--- src/rtl/result_stream_reader.sv ---
// Result matrix read-back: waits for the cores to finish, then streams
// NUM_ELEM DRAM bytes on valid/ready through a 2-entry latency FIFO.
module result_stream_reader #(
  parameter int                ADDR_W    = 16,
  parameter int                DATA_W    = 8,
  parameter int                NUM_CORES = 4,
  parameter logic [ADDR_W-1:0] BASE_ADDR = 16'h0024,
  parameter int                NUM_ELEM  = 18
) (
  input  logic                 i_clk,
  input  logic                 i_rst,
  input  logic                 i_start,
  input  logic [NUM_CORES-1:0] i_busy,
  output logic                 o_dram_read,
  output logic [ADDR_W-1:0]    o_dram_addr,
  input  logic [DATA_W-1:0]    i_dram_data,
  output logic [DATA_W-1:0]    o_data,
  output logic                 o_valid,
  input  logic                 i_ready,
  output logic                 o_busy,
  output logic                 o_done,
  output logic [7:0]           o_count
);

  localparam int CNT_W = $clog2(NUM_ELEM + 1);
  localparam logic [CNT_W-1:0] LAST = CNT_W'(NUM_ELEM - 1);

  typedef enum logic [2:0] {
    IDLE,
    ARM,
    WAIT_CORES,
    READ,
    DRAIN,
    DONE
  } state_t;

  state_t state, state_nxt;

  logic [ADDR_W-1:0] addr;
  logic [CNT_W-1:0]  issued;
  logic              inflight;
  logic [DATA_W-1:0] fifo_mem [2];
  logic              wr_ptr;
  logic              rd_ptr;
  logic [1:0]        occ;
  logic [7:0]        count;

  logic       idle_like;
  logic       start_acc;
  logic       pop;
  logic       push;
  logic [1:0] pending;
  logic       credit;
  logic       issue;

  assign idle_like = (state == IDLE) || (state == DONE);
  assign start_acc = idle_like && i_start;
  assign o_valid   = (occ != 2'd0);
  assign pop       = o_valid && i_ready;
  assign push      = inflight;

  // FIFO slots plus the read still in flight must never exceed two
  assign pending = occ + {1'b0, inflight};
  assign credit  = (pending < 2'd2) || pop;
  assign issue   = (state == READ) && credit;

  assign o_dram_read = issue;
  assign o_dram_addr = addr;
  assign o_data      = fifo_mem[rd_ptr];
  assign o_busy      = !idle_like;
  assign o_done      = (state == DONE);
  assign o_count     = count;

  always_comb begin
    state_nxt = state;
    unique case (state)
      IDLE, DONE: if (i_start) state_nxt = ARM;
      ARM:        if (|i_busy) state_nxt = WAIT_CORES;
      WAIT_CORES: if (i_busy == '0) state_nxt = READ;
      READ:       if (issue && (issued == LAST)) state_nxt = DRAIN;
      DRAIN:      if (!inflight && (occ == 2'd0)) state_nxt = DONE;
      default:    state_nxt = IDLE;
    endcase
  end

  always_ff @(posedge i_clk or posedge i_rst) begin
    if (i_rst) state <= IDLE;
    else       state <= state_nxt;
  end

  always_ff @(posedge i_clk or posedge i_rst) begin
    if (i_rst) begin
      addr        <= '0;
      issued      <= '0;
      inflight    <= 1'b0;
      fifo_mem[0] <= '0;
      fifo_mem[1] <= '0;
      wr_ptr      <= 1'b0;
      rd_ptr      <= 1'b0;
      occ         <= 2'd0;
      count       <= 8'd0;
    end else if (start_acc) begin
      addr     <= BASE_ADDR;
      issued   <= '0;
      inflight <= 1'b0;
      wr_ptr   <= 1'b0;
      rd_ptr   <= 1'b0;
      occ      <= 2'd0;
      count    <= 8'd0;
    end else begin
      inflight <= issue;
      if (issue) begin
        addr   <= addr + ADDR_W'(1);
        issued <= issued + CNT_W'(1);
      end
      if (push) begin
        fifo_mem[wr_ptr] <= i_dram_data;
        wr_ptr           <= ~wr_ptr;
      end
      if (pop) begin
        rd_ptr <= ~rd_ptr;
        if (count != 8'hFF) count <= count + 8'd1;
      end
      unique case ({push, pop})
        2'b10:   occ <= occ + 2'd1;
        2'b01:   occ <= occ - 2'd1;
        default: occ <= occ;
      endcase
    end
  end

endmodule

--- config.mk ---
export PLATFORM = asap7
export DESIGN_NAME = result_stream_reader
export DESIGN_NICKNAME = d
export VERILOG_FILES = /design/src/rtl/result_stream_reader.sv
export SDC_FILE = /design/constraint.sdc
export NUM_CORES = 1
export LEC_CHECK = 0
export BUFFER_PORTS_ARGS = -buffer_cell BUFx2_ASAP7_75t_R
export CELL_PAD_IN_SITES_DETAIL_PLACEMENT = 1
export CELL_PAD_IN_SITES_GLOBAL_PLACEMENT = 1
export CORE_UTILIZATION = 46
export CORNER = TC
export CTS_CLUSTER_DIAMETER = 15
export DETAILED_ROUTE_END_ITERATION = 12
export GPL_TIMING_DRIVEN = 1
export PLACE_DENSITY_LB_ADDON = 0.1
export SLEW_MARGIN = 20
export SYNTH_ARGS = -nofsm -noshare
export SYNTH_HDL_FRONTEND = slang
export SYNTH_SLANG_ARGS = --single-unit
--- constraint.sdc ---
# times in ps, capacitances in fF
create_clock -name i_clk -period 340 [get_ports i_clk]
set_input_delay 17 -clock i_clk [delete_from_list [all_inputs] [get_ports i_clk]]
set_output_delay 17 -clock i_clk [all_outputs]
set_load 10 [all_outputs]
# [Word-level counts from Yosys, hierarchy flattened]
# Index checks and enable logic that the tools add are counted.
[op_classes] n_addsub=6 magnitude_cmp=4 eq_ne=14 mux=26 bitwise=5 n_reduce_logical=24
[ops] cell="$mux W8" count=7
[ops] cell="$mux W16" count=2
[ops] cell="$add A16 B1 Y16 const B" count=1
[ops] cell="$bwmux W16" count=1
[ops] cell="$mux W3" count=5
[ops] cell="$pmux W3 S5" count=1
[ops] cell="$mux W5" count=2
[ops] cell="$reduce_bool A2 Y1" count=5
[ops] cell="$add A8 B1 Y8 const B" count=1
[ops] cell="$demux W8 S1" count=1
[ops] cell="$ne A2 B2 Y1 const B" count=4
[ops] cell="$ne A8 B8 Y1 const B" count=1
[ops] cell="$eq A3 B2 Y1 const B" count=2
[ops] cell="$eq A3 B3 Y1 const B" count=2
[ops] cell="$logic_and A1 B1 Y1" count=6
[ops] cell="$add A5 B1 Y5 const B" count=1
[ops] cell="$eq A5 B5 Y1 const B" count=1
[ops] cell="$mux W1" count=5
[ops] cell="$reduce_and A5 Y1" count=1
[ops] cell="$ge A2 B2 Y1 const B" count=2
[ops] cell="$logic_not A4 Y1" count=1
[ops] cell="$not A1 Y2" count=2
[ops] cell="$pmux W2 S2" count=1
[ops] cell="$reduce_and A2 Y1" count=2
[ops] cell="other kinds (18)" count=22
[totals] regBits=53

# [Longest topological paths before layout]
# Gate-level depths: netlist of the first run.
[logic_depth] word_depth=7 ltp_mapped=9

# [Least setup slack after synthesis of the first run]
# OpenSTA, ideal clock, no wires.
[synth_timing] path_kind="register to register" from="register state[0]" to="register issued[4]" arrival_ps=276.4 slack_ps=43.7 path_stages_with_launch=8 n_path_buf=3 path_cell_list="DFFASRHQNx1 -> BUFx6f -> AND2x4 -> OAI21x1 -> OR2x2 -> BUFx2 -> BUFx2 -> AND3x2"
[synth_via] elab_chain_len=4 word_cells_on_any_way=8 cone_classes="2 x eq/ne; 1 x mux; 5 x reduce/logical"
[synth_rtl] item="start: declaration" line="37" rtl="state_t state, state_nxt;"
[synth_rtl] item="start signal: assignment" line="88" rtl="else state <= state_nxt;"
[synth_rtl] item="$eq A3 B3 Y1 / $logic_not A3 Y1 (equally long branches)" line="56" rtl="assign idle_like = (state == IDLE) || (state == DONE);"
[synth_rtl] item="$logic_or A1 B1 Y1" line="56"
[synth_rtl] item="$logic_and A1 B1 Y1" line="57" rtl="assign start_acc = idle_like && i_start;"
[synth_rtl] item="$mux W5 / $reduce_bool A2 Y1 (equally long branches)"
[synth_rtl] item="end signal: assignment" line="114" rtl="issued <= issued + CNT_W'(1);"
[synth_rtl] item="end: declaration" line="40" rtl="logic [CNT_W-1:0] issued;"
# Several ways; a longest one is shown, not always the timed one.
# A chain may end at the register's enable or synchronous reset.

# [Final worst setup path of the first run]
[layout_timing] from="register inflight" to="output port o_dram_read"
[layout_via] elab_chain_len=4
[layout_rtl] item="start: declaration" line="41" rtl="logic inflight;"
[layout_rtl] item="start signal: assignment" line="111" rtl="inflight <= issue;"
[layout_rtl] item="$add A2 B1 Y2" line="63" rtl="assign pending = occ + {1'b0, inflight};"
[layout_rtl] item="$lt A2 B2 Y1" line="64" rtl="assign credit = (pending < 2'd2) || pop;"
[layout_rtl] item="$logic_or A1 B1 Y1" line="64"
[layout_rtl] item="$logic_and A1 B1 Y1" line="65" rtl="assign issue = (state == READ) && credit;"
[layout_rtl] item="end: declaration" line="14" rtl="output logic o_dram_read,"
# No other way between the ends.

==> results of run 1 <==
## registers in the layout, summed over array words and instances, names as in the netlist
| signal | cells |
|---|---|
| fifo_mem | 16 |
| o_dram_addr | 16 |
| o_count | 8 |
| issued | 5 |
| state | 3 |
| occ | 2 |
| inflight | 1 |
| rd_ptr | 1 |
| wr_ptr | 1 |
## power breakdown
part	internal [W]	total (W)	leakage (nW)	switching, W
combinational	0.000229	0.000535	27.5	0.000306
clock	0.0000288	0.0000849	0.725	0.0000561
sequential	0.000236	0.000304	8.63	0.0000680
total	0.000494	0.000924	36.9	0.000430
## logic make-up after synthesis
| group | Yosys count | share of synthesized area, % |
|---|---|---|
| buf+inv | 61 | 9.80 |
| flops | 53 | 46.9 |
| xor+xnor | 15 | 5.62 |
| compound gates | 58 | 14.4 |
| simple gates | 108 | 23.1 |
| other cells | 1 | 0.102 |
## tightest hold or removal path, cell delays in order
cell,delay (ps)
BUFx2,16
OA211x2,38
AOI21x1,13
## layout make-up
| class | instances | area [µm²] |
|---|---|---|
| Clock buffer | 6 | 0.569 |
| Clock inverter | 1 | 0.0729 |
| Fill cell | 679 | 39.2 |
| Inverter | 44 | 1.95 |
| Multi-Input combinational cell | 181 | 18.5 |
| Sequential cell | 53 | 20.1 |
| Tap cell | 70 | 2.04 |
| Tie cell | 53 | 2.32 |
| Timing Repair Buffer | 81 | 6.09 |
## synth_stat cells
| cell | count |
|---|---|
| AND2x2 | 14 |
| AND2x4 | 1 |
| AND3x1 | 12 |
| AND3x2 | 2 |
| AND4x1 | 3 |
| AO21x1 | 7 |
| AO21x2 | 1 |
| AO32x1 | 1 |
| AOI21x1 | 5 |
| BUFx12f | 2 |
| BUFx2 | 5 |
| BUFx3 | 1 |
| BUFx4f | 1 |
| BUFx6f | 8 |
| DFFASRHQNx1 | 53 |
| INVx1 | 43 |
| INVx2 | 1 |
| NAND2x1 | 32 |
| NAND3x1 | 1 |
| NOR2x1 | 3 |
| NOR3x1 | 1 |
| OA211x2 | 6 |
| OA21x2 | 25 |
| OAI21x1 | 13 |
| OR2x2 | 7 |
| OR3x1 | 20 |
| OR4x1 | 11 |
| OR5x1 | 1 |
| TIEHIx1 | 1 |
| XNOR2x2 | 14 |
| XOR2x2 | 1 |
## worst max path at each step
stage,to,start
finish,o_dram_read,inflight
global route,o_dram_read,inflight
CTS,o_dram_read,occ[0]
detailed placement,issued[3],state[2]
global placement,issued[3],state[2]
floorplan,issued[4],state[0]
## repair_timing
action | 4_1_cts | 5_1_grt
setup buffers | 1 | 9
endpoints found under the setup margin | 1 | 1
endpoints found under the hold margin | 17 | 0
hold buffers | 17 | 0
cloned | 0 | 0
## through the flow
step | hold slack (ps) | instance area, µm² | power (W) | setup slack [ps] | utilization [%]
floorplan | 27.7 | 45.1 | 0.000778 | 43.7 | -
global placement | 46.0 | 48.9 | 0.000817 | 39.3 | 53.8
detailed placement | 46.1 | 48.9 | 0.000821 | 34.1 | 53.8
CTS | 2.76 | 50.9 | 0.000910 | 2.56 | 56.0
global route | 2.24 | 51.6 | 0.000960 | 3.40 | 56.9
finish | 4.23 | 51.6 | 0.000924 | 15.4 | 56.9
## per-layer routing
| metal | routed length, µm | global-route usage, % | share of wire, % | vias to the layer above |
|---|---|---|---|---|
| M1 | - | - | - | 1150 |
| M2 | 295 | 15.7 | 38 | 1650 |
| M3 | 394 | 14.8 | 50 | 135 |
| M4 | 59 | 2.31 | 7.5 | 34 |
| M5 | 33 | 2.20 | 4.2 | 0 |
| M6 | 0 | 0 | 0 | 0 |
| M7 | 0 | 0 | 0 | - |
==> flow_summary.yaml, run 1 <==
placement:
  hpwl_um: 555
  io_buffers: 51
  gp_congestion: 0.515
  dp_cells: 455
setup_path:
  start_kind: "register"
  r2r_start: "state[0]"
  crit_slowest_cell: "DFFASRHQNx1"
  reg2reg_depth: 7
  timing.rr.end: "fifo_mem[14]"
  cp.depth: 5
  crit_type: "register to primary output"
  cp_max_fo: 9
  regToRegSetupSlack_ps: 29
  endpoint_kind: "primary output"
  worstPathCellList: "OR3x1 -> AND3x2 -> OR2x2 -> INVx2 -> BUFx2"
  required_ps: 323
  crit_family: "simple AND/OR/NAND/NOR gates"
  timing.critical_path.buf_inv: 2
  critPathMaxStageDelay_ps: 88
  crit_arrival_ps: 308
sta:
  slew_viol_final: 0
  setup_viol: 0
  finalClockSkew_ps: 5.78
  fin_crit_sh_pct: 95.5
  max_freq_mhz: 3080
  max_slew_margin_pct: 26.3
  tightest_slew_ps: 236
  finalHoldViolations: 0
  fin_crit_ps: 325
  rsz0062_at_grt: "false"
  fin_tns_setup_ps: 0
layout:
  diodes: 0
  syn2layout_area_growth_pct: 20.6
  fin_cells: 489
  final_cell_mix: "BUFx2, DFFASRHQNx1, TIEHIx1"
  post_route_cells_drive_above_1_share_pct: 38.4
  layout_commonest_cell: "BUFx2"
  nNetsFinal: 435
min_path:
  holdPathStages: 3
  hold_path.class: "primary input to register"
  min_from: "i_start"
  worstHoldEndpoint: "o_count[7]"
drt:
  drc: 0
  firstDrtPassIters: 3
  vias: 2969
  routed_via_density: 6.07
  drtIter0Drc: 39
  wl_per_cell_um: 1.60
  ant_nets: 0
  finalWirelength_um: 782
clocking:
  root_buffer: "BUFx2"
  clk_pin_slew_ps: 46
  htree_levels: 2
  cts_tree: "done"
  cts_resized: 0
  cts_made_buffers: 5
  clock_sinks: 53
  clk_latency_ps: 57
  cts.path.max_buffers: 2
floorplan:
  die_area_um2: 136
  fp.dieW_um: 11.6
  std_cell_rows: 35
  io_pins: 52
  start_util_pct: 47.2
  placeableCoreArea_um2: 90.8
  fp.dieH_um: 11.6
logic_synthesis:
  avgSynthCellArea_um2: 0.145
  synth-seq-area-share_pct: 46.9
  ys_ff_latch: 53
  yosys-top-cells-area: "DFFASRHQNx1, NAND2x1, OA21x2"
  ys_warn_count: 1
  yosys.cell_types.count: 31
  synth_area_leader_cell: "DFFASRHQNx1"
  synthesis.area_um2: 42.8
  syn_inst: 296
  yosysTopAreaCellShare_pct: 46.9
global_route:
  grt_pass1_wl_um: 1300
  overflow: 0
  grt_pass1_vias: 2918
  gr-usage-all-layers_pct: 7.17
  grt_max_degree: 54
power_and_ir_drop:
  leakagePower_nw: 36.9
  peakVddDrop_v: 0.00651
  power.density_nw_per_um2: 17900
status:
  status: "finished clean"
run:
  max-cap-violations: 0
Note: power is estimated with default switching activity, not from simulation.
==> run 2, diff against run 1 <==
Settings changed: HOLD_SLACK_MARGIN from default to 15.0.
==> run 2 against run 1 <==
Effect of this change: sequential power barely moved; worst hold slack improved by 16 ps; first-iteration DRC count fell by 38%; power rose by 2.4%; utilization rose by 1.6 points; sequential share of layout area fell by 1.1 points; count of clock-buffer cells in the layout did not move; die area did not move; non-clock buffer count rose by 20; largest cell class unchanged; largest power group unchanged.
==> flow_summary.yaml, run 2 (synthesis gave the netlist of run 1 again) <==
clocking:
  cts_tree: "done"
  cts.path.max_buffers: 2
  clock_sinks: 53
  cts_made_buffers: 5
  htree_levels: 2
  clk_latency_ps: 57
  root_buffer: "BUFx2"
  clk_pin_slew_ps: 46
drt:
  dr_wl_m3_um: 434
  routed_via_density: 6.00
  finalWirelength_um: 825
  m4WireLength_um: 59
  wl_per_cell_um: 1.62
  top_layer: "M5"
  firstDrtPassIters: 2
  vias: 3056
  drc: 0
  ant_nets: 0
  wl_m2_um: 305
  drtIter0Drc: 24
global_route:
  grt_pass1_wl_um: 1360
  grt_pass1_vias: 3039
  grt_max_degree: 54
  gr-usage-all-layers_pct: 7.50
  overflow: 0
setup_path:
  crit_family: "simple AND/OR/NAND/NOR gates"
  crit_arrival_ps: 308
  cp_max_fo: 9
  timing.critical_path.buf_inv: 2
  required_ps: 323
  endpoint_kind: "primary output"
  crit_type: "register to primary output"
  start_kind: "register"
  critPathMaxStageDelay_ps: 88
  crit_slowest_cell: "DFFASRHQNx1"
  worstPathCellList: "OR3x1 -> AND3x2 -> OR2x2 -> INVx2 -> BUFx2"
power_and_ir_drop:
  p_switching_w: 0.000438
  peakVddDrop_v: 0.00676
  power_frac_comb_pct: 59.1
  intPower_w: 0.000508
  switching_share_pct: 46.3
  clkPwrFrac_pct: 9.0
  seqPwrFrac_pct: 32.0
  leakagePower_nw: 38.3
  power.density_nw_per_um2: 17800
sta:
  max_slew_margin_pct: 29.0
  whs_ps: 20.0
  rsz0062_at_grt: "false"
  finalHoldViolations: 0
  setup_viol: 0
  max_freq_mhz: 3070
  finalClockSkew_ps: 5.65
  slew_viol_final: 0
  tightest_slew_ps: 227
  fin_crit_ps: 325
  fin_crit_sh_pct: 95.7
  fin_tns_setup_ps: 0
layout:
  diodes: 0
  fin_cells: 509
  nNetsFinal: 455
  syn2layout_area_growth_pct: 23.9
  post_route_cells_drive_above_1_share_pct: 41.2
  layout_commonest_cell: "BUFx2"
  final_cell_mix: "BUFx2, DFFASRHQNx1, TIEHIx1"
floorplan:
  io_pins: 52
  die_area_um2: 136
  fp.dieH_um: 11.6
  fp.dieW_um: 11.6
  placeableCoreArea_um2: 90.8
  start_util_pct: 47.2
  std_cell_rows: 35
placement:
  io_buffers: 51
  hpwl_um: 555
  dp_cells: 455
  gp_congestion: 0.515
min_path:
  hold_path.class: "primary input to register"
status:
  status: "finished clean"
run:
  max-cap-violations: 0
-- run 2: worst paths after layout --
check                                from  slack (ps)  cells after the start        endpoint
max                              inflight          15                      5     o_dram_read
min                               i_start          20                      4      o_count[7]
max reg2reg                      state[2]          23                      8     fifo_mem[4]
min reg2reg                o_dram_addr[6]          62                      1  o_dram_addr[6]
max in group asynchronous           i_rst         271                      3        state[2]
min in group asynchronous           i_rst          28                      3  o_dram_addr[4]
-- run 2: worst min-delay path: cells and delay by family --
family / cells / cell delay [ps]
AOI/OAI and AO/OA: 2 / 51
buffers and inverters: 2 / 31
-- run 2: power groups by stage --
| stage | clock network [W] | registers (W) | logic [W] |
|---|---|---|---|
| after floorplan | 0 | 0.000286 | 0.000492 |
| after global placement | 0 | 0.000317 | 0.000500 |
| after detailed placement | 0 | 0.000318 | 0.000504 |
| after CTS | 0.0000874 | 0.000310 | 0.000533 |
| after global routing | 0.0000923 | 0.000309 | 0.000581 |
| final | 0.0000849 | 0.000303 | 0.000559 |
-- run 2: cell type report --
cell class / instances / area (µm²)
well taps: 70 / 2.04
clock buffers: 6 / 0.569
fillers: 694 / 37.7
inverters: 44 / 1.95
tie cells: 53 / 2.32
multi-input cells: 181 / 18.5
repair buffers: 101 / 7.54
clock inverters: 1 / 0.0729
flip-flops and latches: 53 / 20.1
-- run 2: per-stage QoR --
step	instance area (µm²)	total power [W]	setup slack, ps	util, %
finish	53.1	0.000946	14.5	58.4
global route	53.1	0.000981	3.44	58.4
CTS	52.4	0.000930	2.56	57.7
detailed placement	48.9	0.000821	34.1	53.8
global placement	48.9	0.000817	39.3	53.8
floorplan	45.1	0.000778	43.7	-
-- run 2: timing repair --
action	in CTS	in global routing
setup buffers	1	8
hold endpoints to repair	71	0
hold buffers	38	0
cloned	0	0
setup endpoints to repair	1	1
gates resized for setup	0	0
-- run 2: per-layer routing --
layer	vias to the layer above	global-route usage, %
M7	-	0
M6	0	0
M5	0	1.84
M4	32	2.34
M3	129	16.2
M2	1705	16.0
M1	1190	-
